<file path="src/rtl/audio_time_counter.sv">
// ============================================================================
// Module      : audio_time_counter
// Description : Elapsed-seconds counter for record/playback with speed scaling
//               and saturation at MAX_SEC.
// Revision    : 1.0 - initial release
// ============================================================================
`default_nettype none

module audio_time_counter #(
    parameter int TICKS_PER_SEC = 12000000,
    parameter int MAX_SEC       = 32
) (
    input  logic       i_clk,
    input  logic       i_rst_n,
    input  logic       i_start,
    input  logic       i_pause,
    input  logic       i_stop,
    input  logic       i_fast,
    input  logic [2:0] i_speed,
    output logic [5:0] o_sec,
    output logic       o_running,
    output logic       o_done,
    output logic [1:0] o_state
);

    localparam int c_ACC_W = $clog2(TICKS_PER_SEC * 8 + 8);

    localparam logic [1:0] c_IDLE   = 2'd0;
    localparam logic [1:0] c_RUN    = 2'd1;
    localparam logic [1:0] c_PAUSED = 2'd2;
    localparam logic [1:0] c_DONE   = 2'd3;

    localparam logic [c_ACC_W-1:0] c_TPS = c_ACC_W'(TICKS_PER_SEC);
    localparam logic [5:0]         c_MAX = 6'(MAX_SEC);

    logic [1:0]         r_state;
    logic [5:0]         r_sec;
    logic [c_ACC_W-1:0] r_acc;
    logic               r_done;
    logic               r_running;

    logic [1:0]         w_state_nxt;
    logic [5:0]         w_sec_nxt;
    logic [c_ACC_W-1:0] w_acc_nxt;
    logic               w_done_nxt;

    logic [3:0]         w_speed1;
    logic [c_ACC_W-1:0] w_speed_ext;
    logic [c_ACC_W-1:0] w_inc;
    logic [c_ACC_W-1:0] w_thr;
    logic [c_ACC_W-1:0] w_sum;
    logic [5:0]         w_sec_inc;

    // Fast mode adds more per cycle; slow mode stretches the threshold instead.
    assign w_speed1    = {1'b0, i_speed} + 4'd1;
    assign w_speed_ext = c_ACC_W'(w_speed1);
    assign w_inc       = i_fast ? w_speed_ext : c_ACC_W'(1);
    assign w_thr       = i_fast ? c_TPS : c_TPS * w_speed_ext;
    assign w_sum       = r_acc + w_inc;
    assign w_sec_inc   = r_sec + 6'd1;

    always_comb begin
        w_state_nxt = r_state;
        w_sec_nxt   = r_sec;
        w_acc_nxt   = r_acc;
        w_done_nxt  = 1'b0;
        case (r_state)
            c_IDLE: begin
                if (!i_stop && !i_pause && i_start) begin
                    w_state_nxt = c_RUN;
                    w_sec_nxt   = 6'd0;
                    w_acc_nxt   = '0;
                end
            end
            c_RUN: begin
                if (i_stop) begin
                    w_state_nxt = c_IDLE;
                    w_sec_nxt   = 6'd0;
                    w_acc_nxt   = '0;
                end else if (i_pause) begin
                    w_state_nxt = c_PAUSED;
                end else if (w_sum >= w_thr) begin
                    // Fractional remainder is dropped at each rollover.
                    w_acc_nxt = '0;
                    w_sec_nxt = w_sec_inc;
                    if (w_sec_inc == c_MAX) begin
                        w_state_nxt = c_DONE;
                        w_done_nxt  = 1'b1;
                    end
                end else begin
                    w_acc_nxt = w_sum;
                end
            end
            c_PAUSED: begin
                if (i_stop) begin
                    w_state_nxt = c_IDLE;
                    w_sec_nxt   = 6'd0;
                    w_acc_nxt   = '0;
                end else if (!i_pause && i_start) begin
                    w_state_nxt = c_RUN;
                end
            end
            default: begin
                if (i_stop) begin
                    w_state_nxt = c_IDLE;
                    w_sec_nxt   = 6'd0;
                    w_acc_nxt   = '0;
                end else if (i_start) begin
                    w_state_nxt = c_RUN;
                    w_sec_nxt   = 6'd0;
                    w_acc_nxt   = '0;
                end
            end
        endcase
    end

    always_ff @(posedge i_clk or negedge i_rst_n) begin
        if (!i_rst_n) begin
            r_state   <= c_IDLE;
            r_sec     <= 6'd0;
            r_acc     <= '0;
            r_done    <= 1'b0;
            r_running <= 1'b0;
        end else begin
            r_state   <= w_state_nxt;
            r_sec     <= w_sec_nxt;
            r_acc     <= w_acc_nxt;
            r_done    <= w_done_nxt;
            r_running <= (w_state_nxt == c_RUN);
        end
    end

    assign o_sec     = r_sec;
    assign o_running = r_running;
    assign o_done    = r_done;
    assign o_state   = r_state;

endmodule

`default_nettype wire

</file>
<file path="config.mk">
export PLATFORM = asap7
export DESIGN_NAME = audio_time_counter
export DESIGN_NICKNAME = d
export VERILOG_FILES = /design/src/rtl/audio_time_counter.sv
export SDC_FILE = /design/constraint.sdc
export NUM_CORES = 1
export LEC_CHECK = 0
export BUFFER_PORTS_ARGS = -buffer_cell BUFx2_ASAP7_75t_R
export CORE_ASPECT_RATIO = 0.75
export CORE_MARGIN = 0.5
export CORE_UTILIZATION = 60
export CORNER = BC
export CTS_BUF_LIST = BUFx2_ASAP7_75t_R BUFx4_ASAP7_75t_R BUFx8_ASAP7_75t_R
export CTS_CLUSTER_SIZE = 12
export DETAILED_ROUTE_END_ITERATION = 8
export GPL_TIMING_DRIVEN = 0
export PLACE_DENSITY = 0.78
export SETUP_SLACK_MARGIN = 50.0
export SLEW_MARGIN = 10
export SYNTH_ARGS = -nofsm -noshare
export SYNTH_HDL_FRONTEND = slang
export SYNTH_SLANG_ARGS = --single-unit
export TNS_END_PERCENT = 50
</file>
<file path="constraint.sdc">
# times in ps, capacitances in fF
create_clock -name i_clk -period 597 [get_ports i_clk]
set_clock_uncertainty 20 [all_clocks]
set_input_delay 119.4 -clock i_clk [delete_from_list [all_inputs] [get_ports i_clk]]
set_output_delay 119.4 -clock i_clk [all_outputs]
set_load 2 [all_outputs]
</file>
# After elaboration in Yosys (flattened, before gate mapping)
# Index checks and enable logic that the tools add are counted.
# totals
rom_bits	0
latch_bits	0
ff_bits	37
ram_bits	0
input_bits	9
out_inout_bits	10
memories	0
# op_classes
n_shift	0
n_mux	33
n_reduce_logical	9
bitwise	0
n_addsub	3
mul	1
n_eq_ne	8
n_div	0
magnitude_cmp	1
# op_table
operator	count
$mux W27	8
$pmux W27 S3	1
$mux W6	7
$add A27 B4 Y27	1
$ge A27 B27 Y1	1
$mul A16 B4 Y19 const A	1
$mux W2	9
$pmux W6 S3	1
$add A6 B1 Y6 const B	1
$eq A6 B6 Y1 const B	1
$ne A3 B3 Y1 const B	2
$pmux W2 S3	1
$mux W1	5
$reduce_and A5 Y1	1
$add A3 B1 Y4 const B	1
$eq A2 B1 Y1 const B	2
$mux W4	1
$ne A2 B2 Y1 const B	2
$reduce_and A4 Y1	1
$reduce_bool A4 Y1	1
$logic_and A1 B1 Y1	3
$eq A2 B2 Y1 const B	1
$logic_not A1 Y1	2
$logic_not A2 Y1	1

# Depth between registers and ports, before layout
# Gate-level depths: netlist (run 1).
# logic_depth
ltp_word	9
mapped_depth	18
mapped_depth_nobuf	14

# Worst setup path after synthesis (run 1)
# Ideal clock, no wire load.
# synth_timing
kind	input -> register
from	input port i_speed[1]
to	register r_acc[20]
stages	18
setup_ps	15.4
path_buffers	4
arrival_time_ps	504.7
setup_slack_ps	56.9
cell_sequence	BUFx2 > XNOR2x2 > OR2x2 > FAx1 > OAI22x1 > AO31x2 > BUFx3 > AO21x1 > BUFx2 > XOR2x2 > OA211x2 > AO21x1 > AND5x1 > OA211x2 > OA33x2 > BUFx6f > OR5x1 > OAI21x1
# synth_via
elab_chain_len	8
elab_cells_between_ends	10
cone_classes	add/sub: 2; mul: 1; order compare: 1; mux: 6
# synth_rtl
element	line_no	text
start, declared	19	input logic [2:0] i_speed,
$add A3 B1 Y4 (*)	55	assign w_speed1 = {1'b0, i_speed} + 4'd1;
$mul A16 B4 Y19 or $mux W4 (tied branches)	58, 57	
$mux W27 or $add A27 B4 Y27 (tied branches)	58, 59	
$ge A27 B27 Y1	82	end else if (w_sum >= w_thr) begin
$mux W27 (*)	82	
$mux W27 (*)	80	end else if (i_pause) begin
$mux W27 (*)	76	if (i_stop) begin
$pmux W27 S3 (*)	67	case (r_state)
end signal, assigned	127	r_acc <= w_acc_nxt;
end, declared	38	logic [c_ACC_W-1:0] r_acc;
# Every way passes the cells marked *; elsewhere a longest branch is shown, timed or not. The select of a mux whose other input is x is not followed.
# A chain may end at the register's enable or synchronous reset.

# Final worst setup path (run 1)
# layout_timing
from	input port i_speed[1]
to	register r_sec[4] (netlist: o_sec[4])
# layout_via
elab_chain_len	6
elab_cells_between_ends	8
cone_classes	add/sub: 2; mul: 1; order compare: 1; eq/ne: 1; mux: 2; reduce/logical: 1
# layout_rtl
element	line_no	text
$add A3 B1 Y4 (*)	55	
$mul A16 B4 Y19 or $mux W4 (tied branches)	58, 57	
$mux W27 or $add A27 B4 Y27 (tied branches)	58, 59	
$ge A27 B27 Y1 (*)	82	
$ne A3 B3 Y1 (no source line) (*)	--	
$reduce_and A5 Y1 (no source line) (*)	--	
end signal, assigned	126	r_sec <= w_sec_nxt;
end, declared	37	logic [5:0] r_sec;
# Every way passes the cells marked *; elsewhere a longest branch is shown, timed or not.

==> results of run 1 <==
==> layer usage <==
metal / part of all wire [%] / wire (um) / GRT usage (%) / vias to the layer above
M1: - / - / - / 1639
M2: 39 / 450 / 34.6 / 2373
M3: 48 / 557 / 24.6 / 313
M4: 12 / 141 / 2.14 / 26
M5: 1.0 / 12 / 1.58 / 0
M6: 0 / 0 / 0 / 0
M7: 0 / 0 / 0 / -
==> critical path, delay by kind of cell <==
| kind | cells | cell delay [ps] |
|---|---|---|
| simple gates | 4 | 90 |
| compound gates | 7 | 119 |
| buf+inv | 6 | 138 |
| fa+ha+maj | 1 | 15 |
| xor+xnor | 2 | 58 |
==> per-stage QoR <==
step           hold slack (ps)  cell area (um2)  util, %  power (mW)  worst slack [ps]
2_1_floorplan             19.5             55.6        -       0.116              56.9
3_3_place_gp              21.3             58.6     66.4       0.126              12.0
3_5_place_dp              21.5             58.6     66.4       0.126              8.06
4_1_cts                   21.7             59.5     67.3       0.190              52.4
5_1_grt                   23.0             59.7     67.5       0.197              52.9
6_report                  22.4             59.7     67.5       0.191              60.6
==> final cells by class <==
cell class / instances / area share (%)
buffer: 28 / 3.81
clock buffer: 6 / 1.15
clock inverter: 2 / 0.269
inverter: 44 / 3.25
multi-input combinational: 320 / 59.9
sequential: 37 / 23.5
tap: 60 / 2.93
tie: 37 / 2.71
timing repair buffer: 20 / 2.49
==> state kept, by name, indices dropped and copies added (netlist names) <==
signal     cells
o_running      1
o_sec          6
o_done         1
r_acc         27
o_state        2
==> cells by family after synthesis <==
logic type / share of synthesized area (%)
compound gates: 32.0
xor+xnor: 6.53
fa+ha+maj: 0.756
buf+inv: 7.78
flops: 26.0
other cells: 0.0810
simple gates: 26.9
==> how the worst max path moves through the flow <==
stage | start | end | cells past startpoint
final | i_speed[1] | o_sec[4] | 20
after global routing | i_speed[1] | o_sec[4] | 20
after CTS | i_speed[1] | o_sec[4] | 19
after detailed placement | i_speed[1] | o_sec[4] | 19
after global placement | i_speed[1] | o_sec[4] | 19
after floorplan | i_speed[1] | r_acc[20] | 18
==> Yosys cell counts (2+ instances only) <==
master       instances
AND2x2              19
AND3x1              15
AND4x1              10
AND5x1               3
AO211x2              3
AO21x1              35
AO221x1              4
AO31x2               3
AO32x1               9
AOI211x1            10
AOI21x1              9
BUFx2               20
BUFx3                6
BUFx6f               2
DFFASRHQNx1         37
FAx1                 2
INVx1               44
NAND2x1             31
NAND3x1              2
NOR2x1              13
OA211x2             15
OA21x2              16
OA22x2               3
OA31x2               2
OAI21x1             15
OAI22x1             10
OR2x2               18
OR3x1               25
OR4x1               10
OR5x1                8
XNOR2x2             15
XOR2x2               7
==> power breakdown <==
| group | total, mW | switching, mW | internal (mW) |
|---|---|---|---|
| combinational | 0.0674 | 0.0384 | 0.0289 |
| clock | 0.0644 | 0.0348 | 0.0295 |
| sequential | 0.0594 | 0.00231 | 0.0571 |
| total | 0.191 | 0.0756 | 0.116 |
==> what timing repair did <==
| item | CTS | global route |
|---|---|---|
| resized for setup | 0 | 1 |
| hold buffers | 0 | 0 |
| endpoints found under the setup margin | 0 | 16 |
| setup buffers | 0 | 2 |
==> out/qor.csv, run 1 <==
metric,value,unit
status,"complete, no violations",
CP peak stage delay,36,ps
Avg WL per Cell,2.10,um
synth warn,1,
crit-path max FO,10,
# nets final,504,
final setup fails,0,
asr flop ratio synth,100,%
CTS Root Cell,BUFx4,
Main synth FF type,DFFASRHQNx1,
largest net degree at the start of global routing,38,
RSZ-0062 raised after global routing,false,
critical path class,in2reg,
CORE AREA,88.4,um2
Vias,4351,
final hold vios,0,
most frequent cells in the layout,"43 x INVx1, 38 x BUFx2, 37 x DFFASRHQNx1, 37 x TIEHIx1, 35 x AO21x1",
Num CTS Buffers,5,
Die Ht,9.22,um
period utilisation layout,89.8,%
vias per inst,7.85,
vias in the first global route,3767,
total gr overflow,0,
"commonest non-fill, non-tap cell in the layout",INVx1,
register bit count reported by yosys,37,
drt first pass iters,4,
mapped cell area,54.0,um2
R2R cell count,15,
CP Cell Sequence,"BUFx2, BUFx2, XNOR2x2, OR2x2, FAx1, BUFx3, OAI22x1, AO31x2, BUFx3, AO21x1, BUFx2, XOR2x2, OA211x2, AO21x1, AND5x1, OA211x2, OAI22x1, BUFx2, OR5x1, NAND2x1",
GRT Overall Usage,12.9,%
Crit-path slowest cell,OR5x1,
htree depth,2,
DRT Wirelength,1.16,mm
share of cells above drive strength 1,33.0,%
setup tns final,0,ps
Leakage Power,34.2,nW
Synth area leader,DFFASRHQNx1,
clk buf depth,2,
Die Width,12.0,um
Synth area leaders,"DFFASRHQNx1 26%, AO21x1 5.7%, NAND2x1 5.0%",
detailed-route DRC error count,0,
Inst Count DP,544,
Initial Util,61.1,%
Slew @ Worst Pin,126,ps
Maximum Capacitance Violations,0,
Die Area,110,um2
area occupied by multi-input gates,35.7,um2
worst r2r src,r_acc[8],
latest clock arrival within the worst-skew pair,43,ps
sequential fraction of the synthesis area,26.0,%
P&R area growth vs syn,10.5,%
cell mode on critical path,BUFx2,
WP data required,606,ps
placed wire-length estimate,872,um
Min-Delay Endpoint,o_sec[2],
first-pass GRT wire length,1.81,mm
Worst slew margin,60.7,%
count of cell types in the netlist,41,
critical path arrival,546,ps
final critical path time including I/O delays and setup,536,ps
reg2reg end,o_sec[4],
clk sinks,37,
Placer Congestion,0.553,
register area,14.0,um2
fmax,1860,MHz
Max rail drop VDD,0.00170,V
Critical Path Source Type,primary input,
critical path endpoint category,flip-flop,
min-delay src,o_sec[2],
antenna cell count,0,
I/O pin cnt,19,
Filler Cell Count,486,
max-slew violations,0,
Cell Rows,30,
DRT antenna net count,0,
Pwr Density,3200,nW/um2
Post-Layout Cell Count,554,
"Reg clk slew, reported paths",20,ps
I/O Buffers,18,
post-synth top area share,26.0,%
Mean Syn Cell Area,0.126,um2
CTS tree,built,
1st-iter DRT viols,148,
reg2reg setup slack,149,ps
Synth Instances,430,
WHS Path Cells,1,
worst min path class,reg2reg,
No activity file was read; power rests on OpenSTA's default activity.
==> run 2, diff against run 1 <==
Settings changed: TNS_END_PERCENT 50 to 5.
Clock period 597 ps to 550 ps, I/O delays scaled along.
==> out/qor.csv, run 2 (synthesized netlist as in run 1, its figures left out) <==
metric,value,unit
WP data required,559,ps
"Reg clk slew, reported paths",20,ps
antenna cell count,0,
Comb power frac,36.1,%
Flop pwr share,30.3,%
status,"complete, no violations",
NetSw,0.0848,mW
Cell Rows,30,
fmax,2020,MHz
Die Width,12.0,um
CORE AREA,88.4,um2
Worst slew margin,57.9,%
final hold vios,0,
I/O Buffers,18,
Vias,4559,
total gr overflow,0,
setup tns final,0,ps
first-pass GRT wire length,1.89,mm
Slew @ Worst Pin,135,ps
Leakage Power,36.3,nW
Maximum Capacitance Violations,0,
clk buf depth,2,
GRT Overall Usage,13.5,%
DRT antenna net count,0,
htree depth,2,
Clk pwr share,33.6,%
Placer Congestion,0.573,
period utilisation layout,89.9,%
switching fraction of total power,39.9,%
detailed-route DRC error count,0,
final setup fails,0,
DRT Wirelength,1.21,mm
final critical path time including I/O delays and setup,494,ps
max-slew violations,0,
crit-path max FO,10,
critical path endpoint category,flip-flop,
Die Area,110,um2
most frequent cells in the layout,"43 x INVx1, 37 x DFFASRHQNx1, 37 x TIEHIx1",
critical path class,in2reg,
worst min path class,reg2reg,
CTS Root Cell,BUFx4,
P&R area growth vs syn,13.6,%
Biggest register,r_acc,
1st-iter DRT viols,108,
share of cells above drive strength 1,34.5,%
vias in the first global route,3911,
setup ws final,55.8,ps
placed wire-length estimate,886,um
Int Power,0.128,mW
Pwr Density,3460,nW/um2
pre-CTS WS,-13.0,ps
latest clock arrival within the worst-skew pair,44,ps
largest net degree at the start of global routing,38,
clk sinks,37,
critical path arrival,504,ps
CTS tree,built,
Max rail drop VDD,0.00206,V
RSZ-0062 raised after global routing,false,
Initial Util,61.1,%
Num CTS Buffers,5,
Avg WL per Cell,2.13,um
drt first pass iters,4,
I/O pin cnt,19,
Largest register FFs,27,
# nets final,517,
Die Ht,9.22,um
Critical Path Source Type,primary input,
vias per inst,8.04,
"commonest non-fill, non-tap cell in the layout",INVx1,
## run 2: cell types whose count changed in the layout (fill, tap and decap cells not counted), sizes merged
cell   delta
NAND2     +1
BUF      +12
## run 2: worst max-delay path, cell delays in order
cell and delay (ps):
BUFx2 17, BUFx2 25, AO21x1 24, FAx1 33
BUFx3 22, OA22x2 16, OA31x2 22, OA211x2 22
XOR2x2 30, NOR2x1 11, AO221x1 22, OA211x2 25
OA211x2 27, OA33x2 32, BUFx6f 18, OR5x1 36
OAI21x1 7
## run 2: per-layer routing
metal | wire length, um | vias up | global-route usage, %
M3 | 581 | 387 | 25.4
M2 | 428 | 2475 | 36.8
M1 | - | 1666 | -
M4 | 179 | 31 | 1.91
M5 | 19 | 0 | 1.73
M7 | 0 | - | 0
M6 | 0 | 0 | 0
## run 2: path summary, 6_finish.rpt
kind | start | to | slack [ps] | cells after the start
worst max-delay path | i_speed[0] | r_acc[20] | 56 | 17
worst min-delay path | o_sec[2] | o_sec[2] | 22 | 1
worst max register to register | r_acc[8] | r_acc[20] | 108 | 16
worst min register to register | o_sec[2] | o_sec[2] | 22 | 1
max in group asynchronous | i_rst_n | r_acc[24] | 415 | 1
min in group asynchronous | i_rst_n | r_acc[7] | 64 | 1
## run 2: power by group through the flow
stage / registers [mW] / clock network [mW] / logic, mW
3_3_place_gp: 0.0664 / 0 / 0.0714
2_1_floorplan: 0.0661 / 0 / 0.0602
5_1_grt: 0.0646 / 0.0728 / 0.0798
3_5_place_dp: 0.0664 / 0 / 0.0724
4_1_cts: 0.0646 / 0.0709 / 0.0739
6_report: 0.0645 / 0.0715 / 0.0767
## run 2: stage by stage
step                cells  util (%)  power [mW]  hold slack, ps  area, um2
global placement      544      66.7       0.138            21.2       58.9
detailed placement    544      66.7       0.139            21.7       58.9
CTS                   559      68.4       0.209            22.0       60.4
floorplan             466         -       0.126            19.5       55.9
finish                567      69.5       0.213            22.2       61.4
global route          567      69.5       0.217            23.6       61.4
## run 2: area by class of cell
| cell class | count | area (um2) |
|---|---|---|
| buffer | 28 | 2.64 |
| clock buffer | 6 | 0.685 |
| clock inverter | 2 | 0.160 |
| fill | 481 | 27.0 |
| inverter | 44 | 1.95 |
| multi-input combinational | 321 | 35.8 |
| sequential | 37 | 14.0 |
| tap | 60 | 1.75 |
| tie | 37 | 1.62 |
| timing repair buffer | 32 | 2.71 |
## run 2: what timing repair did
| action | in CTS | in global routing |
|---|---|---|
| endpoints found under the setup margin | 24 | 24 |
| resized for setup | 1 | 8 |
| hold buffers | 0 | 0 |
| setup buffers | 6 | 7 |
| cloned | 1 | 1 |
| pin swaps | 3 | 10 |
==> run 3, diff against run 2 <==
Settings changed: REMOVE_ABC_BUFFERS set to 1.
==> out/qor.csv, run 3 (synthesized netlist as in run 1, its figures left out) <==
metric,value,unit
Die Area,110,um2
I/O Buffers,18,
CTS Hold Bufs,0,
final critical path time including I/O delays and setup,495,ps
latest clock arrival within the worst-skew pair,42,ps
status,"complete, no violations",
clk buf depth,2,
critical path endpoint category,flip-flop,
Crit-path slowest cell,OA33x2,
"Reg clk slew, reported paths",18,ps
fin util,67.6,%
DRT antenna net count,0,
period utilisation layout,90.0,%
cell mode on critical path,XNOR2x2,
fmax,2020,MHz
CTS tree,built,
antenna cell count,0,
critical path arrival,503,ps
Vias,4430,
share of cells above drive strength 1,32.2,%
RSZ-0062 raised after global routing,false,
fin area,59.7,um2
max-slew violations,0,
clk sinks,37,
drt first pass iters,3,
largest net degree at the start of global routing,38,
NetSw,0.0795,mW
Critical Path Source Type,primary input,
Post-Layout Cell Count,548,
# nets final,498,
Int Power,0.118,mW
Buf/Inv on CP,2,
setup ws final,54.7,ps
Die Width,12.0,um
placed wire-length estimate,790,um
Avg WL per Cell,2.13,um
DRT Wirelength,1.17,mm
GRT Overall Usage,13.1,%
I/O pin cnt,19,
worst min path class,reg2reg,
Clk pwr share,30.6,%
P&R area growth vs syn,10.6,%
Flop pwr share,33.7,%
pre-CTS WS,-98.4,ps
vias in the first global route,3739,
total gr overflow,0,
Biggest register,r_acc,
Pwr Density,3310,nW/um2
"commonest non-fill, non-tap cell in the layout",INVx1,
Worst slew margin,48.0,%
Maximum Capacitance Violations,0,
switching fraction of total power,40.2,%
Max rail drop VDD,0.00118,V
CTS Root Cell,BUFx4,
WP data required,558,ps
"delay-heaviest family, CP",compound AO/OA/AOI/OAI gates,
Placer Congestion,0.568,
vias per inst,8.08,
most frequent cells in the layout,"43 x INVx1, 37 x DFFASRHQNx1, 37 x TIEHIx1",
final hold vios,0,
Die Ht,9.22,um
critical path class,in2reg,
1st-iter DRT viols,74,
CP Cell Sequence,"BUFx4f, XNOR2x2, OR2x2, FAx1, OAI22x1, AO31x2, BUFx6f, AOI211x1, XNOR2x2, AO21x1, AO33x2, OA21x2, AO21x2, OA33x2, OR5x1, OAI21x1",
CORE AREA,88.4,um2
"Cell Area, Placed",56.4,um2
CP peak stage delay,44,ps
Inst Count DP,516,
htree depth,2,
Largest register FFs,27,
detailed-route DRC error count,0,
final setup fails,0,
Initial Util,61.1,%
Leakage Power,34.7,nW
setup tns final,0,ps
Cell Rows,30,
Comb power frac,35.7,%
crit-path max FO,15,
Slew @ Worst Pin,166,ps
first-pass GRT wire length,1.83,mm
Num CTS Buffers,5,
==> run 3: changes by cell type in the layout (fill, tap and decap cells not counted), sizes merged <==
cell,previous run,this run
BUF,66,45
OA33,1,3
==> run 3: timing repair <==
item / 4_1_cts / 5_1_grt
hold endpoints to repair: 0 / 0
pin swaps: 3 / 6
cloned: 2 / 1
endpoints found under the setup margin: 36 / 25
gates resized for setup: 3 / 7
setup buffers: 9 / 12
==> run 3: final timing paths <==
path,start,depth (start not counted),slack (ps),endpoint
worst min register to register,o_sec[2],1,23,o_sec[2]
worst max-delay path,i_speed[0],16,55,r_acc[20]
max in group asynchronous,i_rst_n,1,418,r_acc[17]
min in group asynchronous,i_rst_n,1,69,o_sec[2]
worst min-delay path,o_sec[2],1,23,o_sec[2]
worst max register to register,r_acc[8],15,94,o_state[1]
==> run 3: power by group through the flow <==
stage	Clock (mW)	Sequential (mW)	Combinational [mW]
final	0.0606	0.0667	0.0705
after detailed placement	0	0.0683	0.0651
after global routing	0.0638	0.0668	0.0729
after global placement	0	0.0682	0.0644
after CTS	0.0612	0.0666	0.0672
after floorplan	0	0.0677	0.0527
==> run 3: layer usage <==
metal	vias up	track usage (%)	wire length, um
M5	0	2.37	18
M4	24	2.88	154
M3	340	25.3	572
M6	0	0	0
M1	1638	-	-
M7	-	0	0
M2	2428	33.5	424
==> run 3: through the flow <==
| step | hold WS, ps | power (mW) |
|---|---|---|
| 2_1_floorplan | 19.5 | 0.120 |
| 3_3_place_gp | 20.5 | 0.133 |
| 6_report | 22.7 | 0.198 |
| 3_5_place_dp | 22.3 | 0.133 |
| 5_1_grt | 23.4 | 0.204 |
| 4_1_cts | 22.6 | 0.195 |
==> run 3: worst register-to-register path, stage by stage, from the launching register on <==
cell,delay [ps]
DFFASRHQNx1,60
OR5x1,54
OR3x1,32
OR2x2,23
AOI211x1,12
BUFx3,20
BUFx3,17
AO31x2,18
AND4x1,21
AND5x1,33
OA21x2,23
AO21x2,19
BUFx6f,14
OAI22x1,16
OR5x1,47
NAND2x1,12
==> run 3: final cells by class <==
type | count | area (um2)
multi-input combinational | 323 | 36.2
fill | 495 | 28.6
sequential | 37 | 14.0
timing repair buffer | 39 | 3.44
inverter | 44 | 1.97
tap | 60 | 1.75
tie | 37 | 1.62
clock buffer | 6 | 0.583
clock inverter | 2 | 0.117
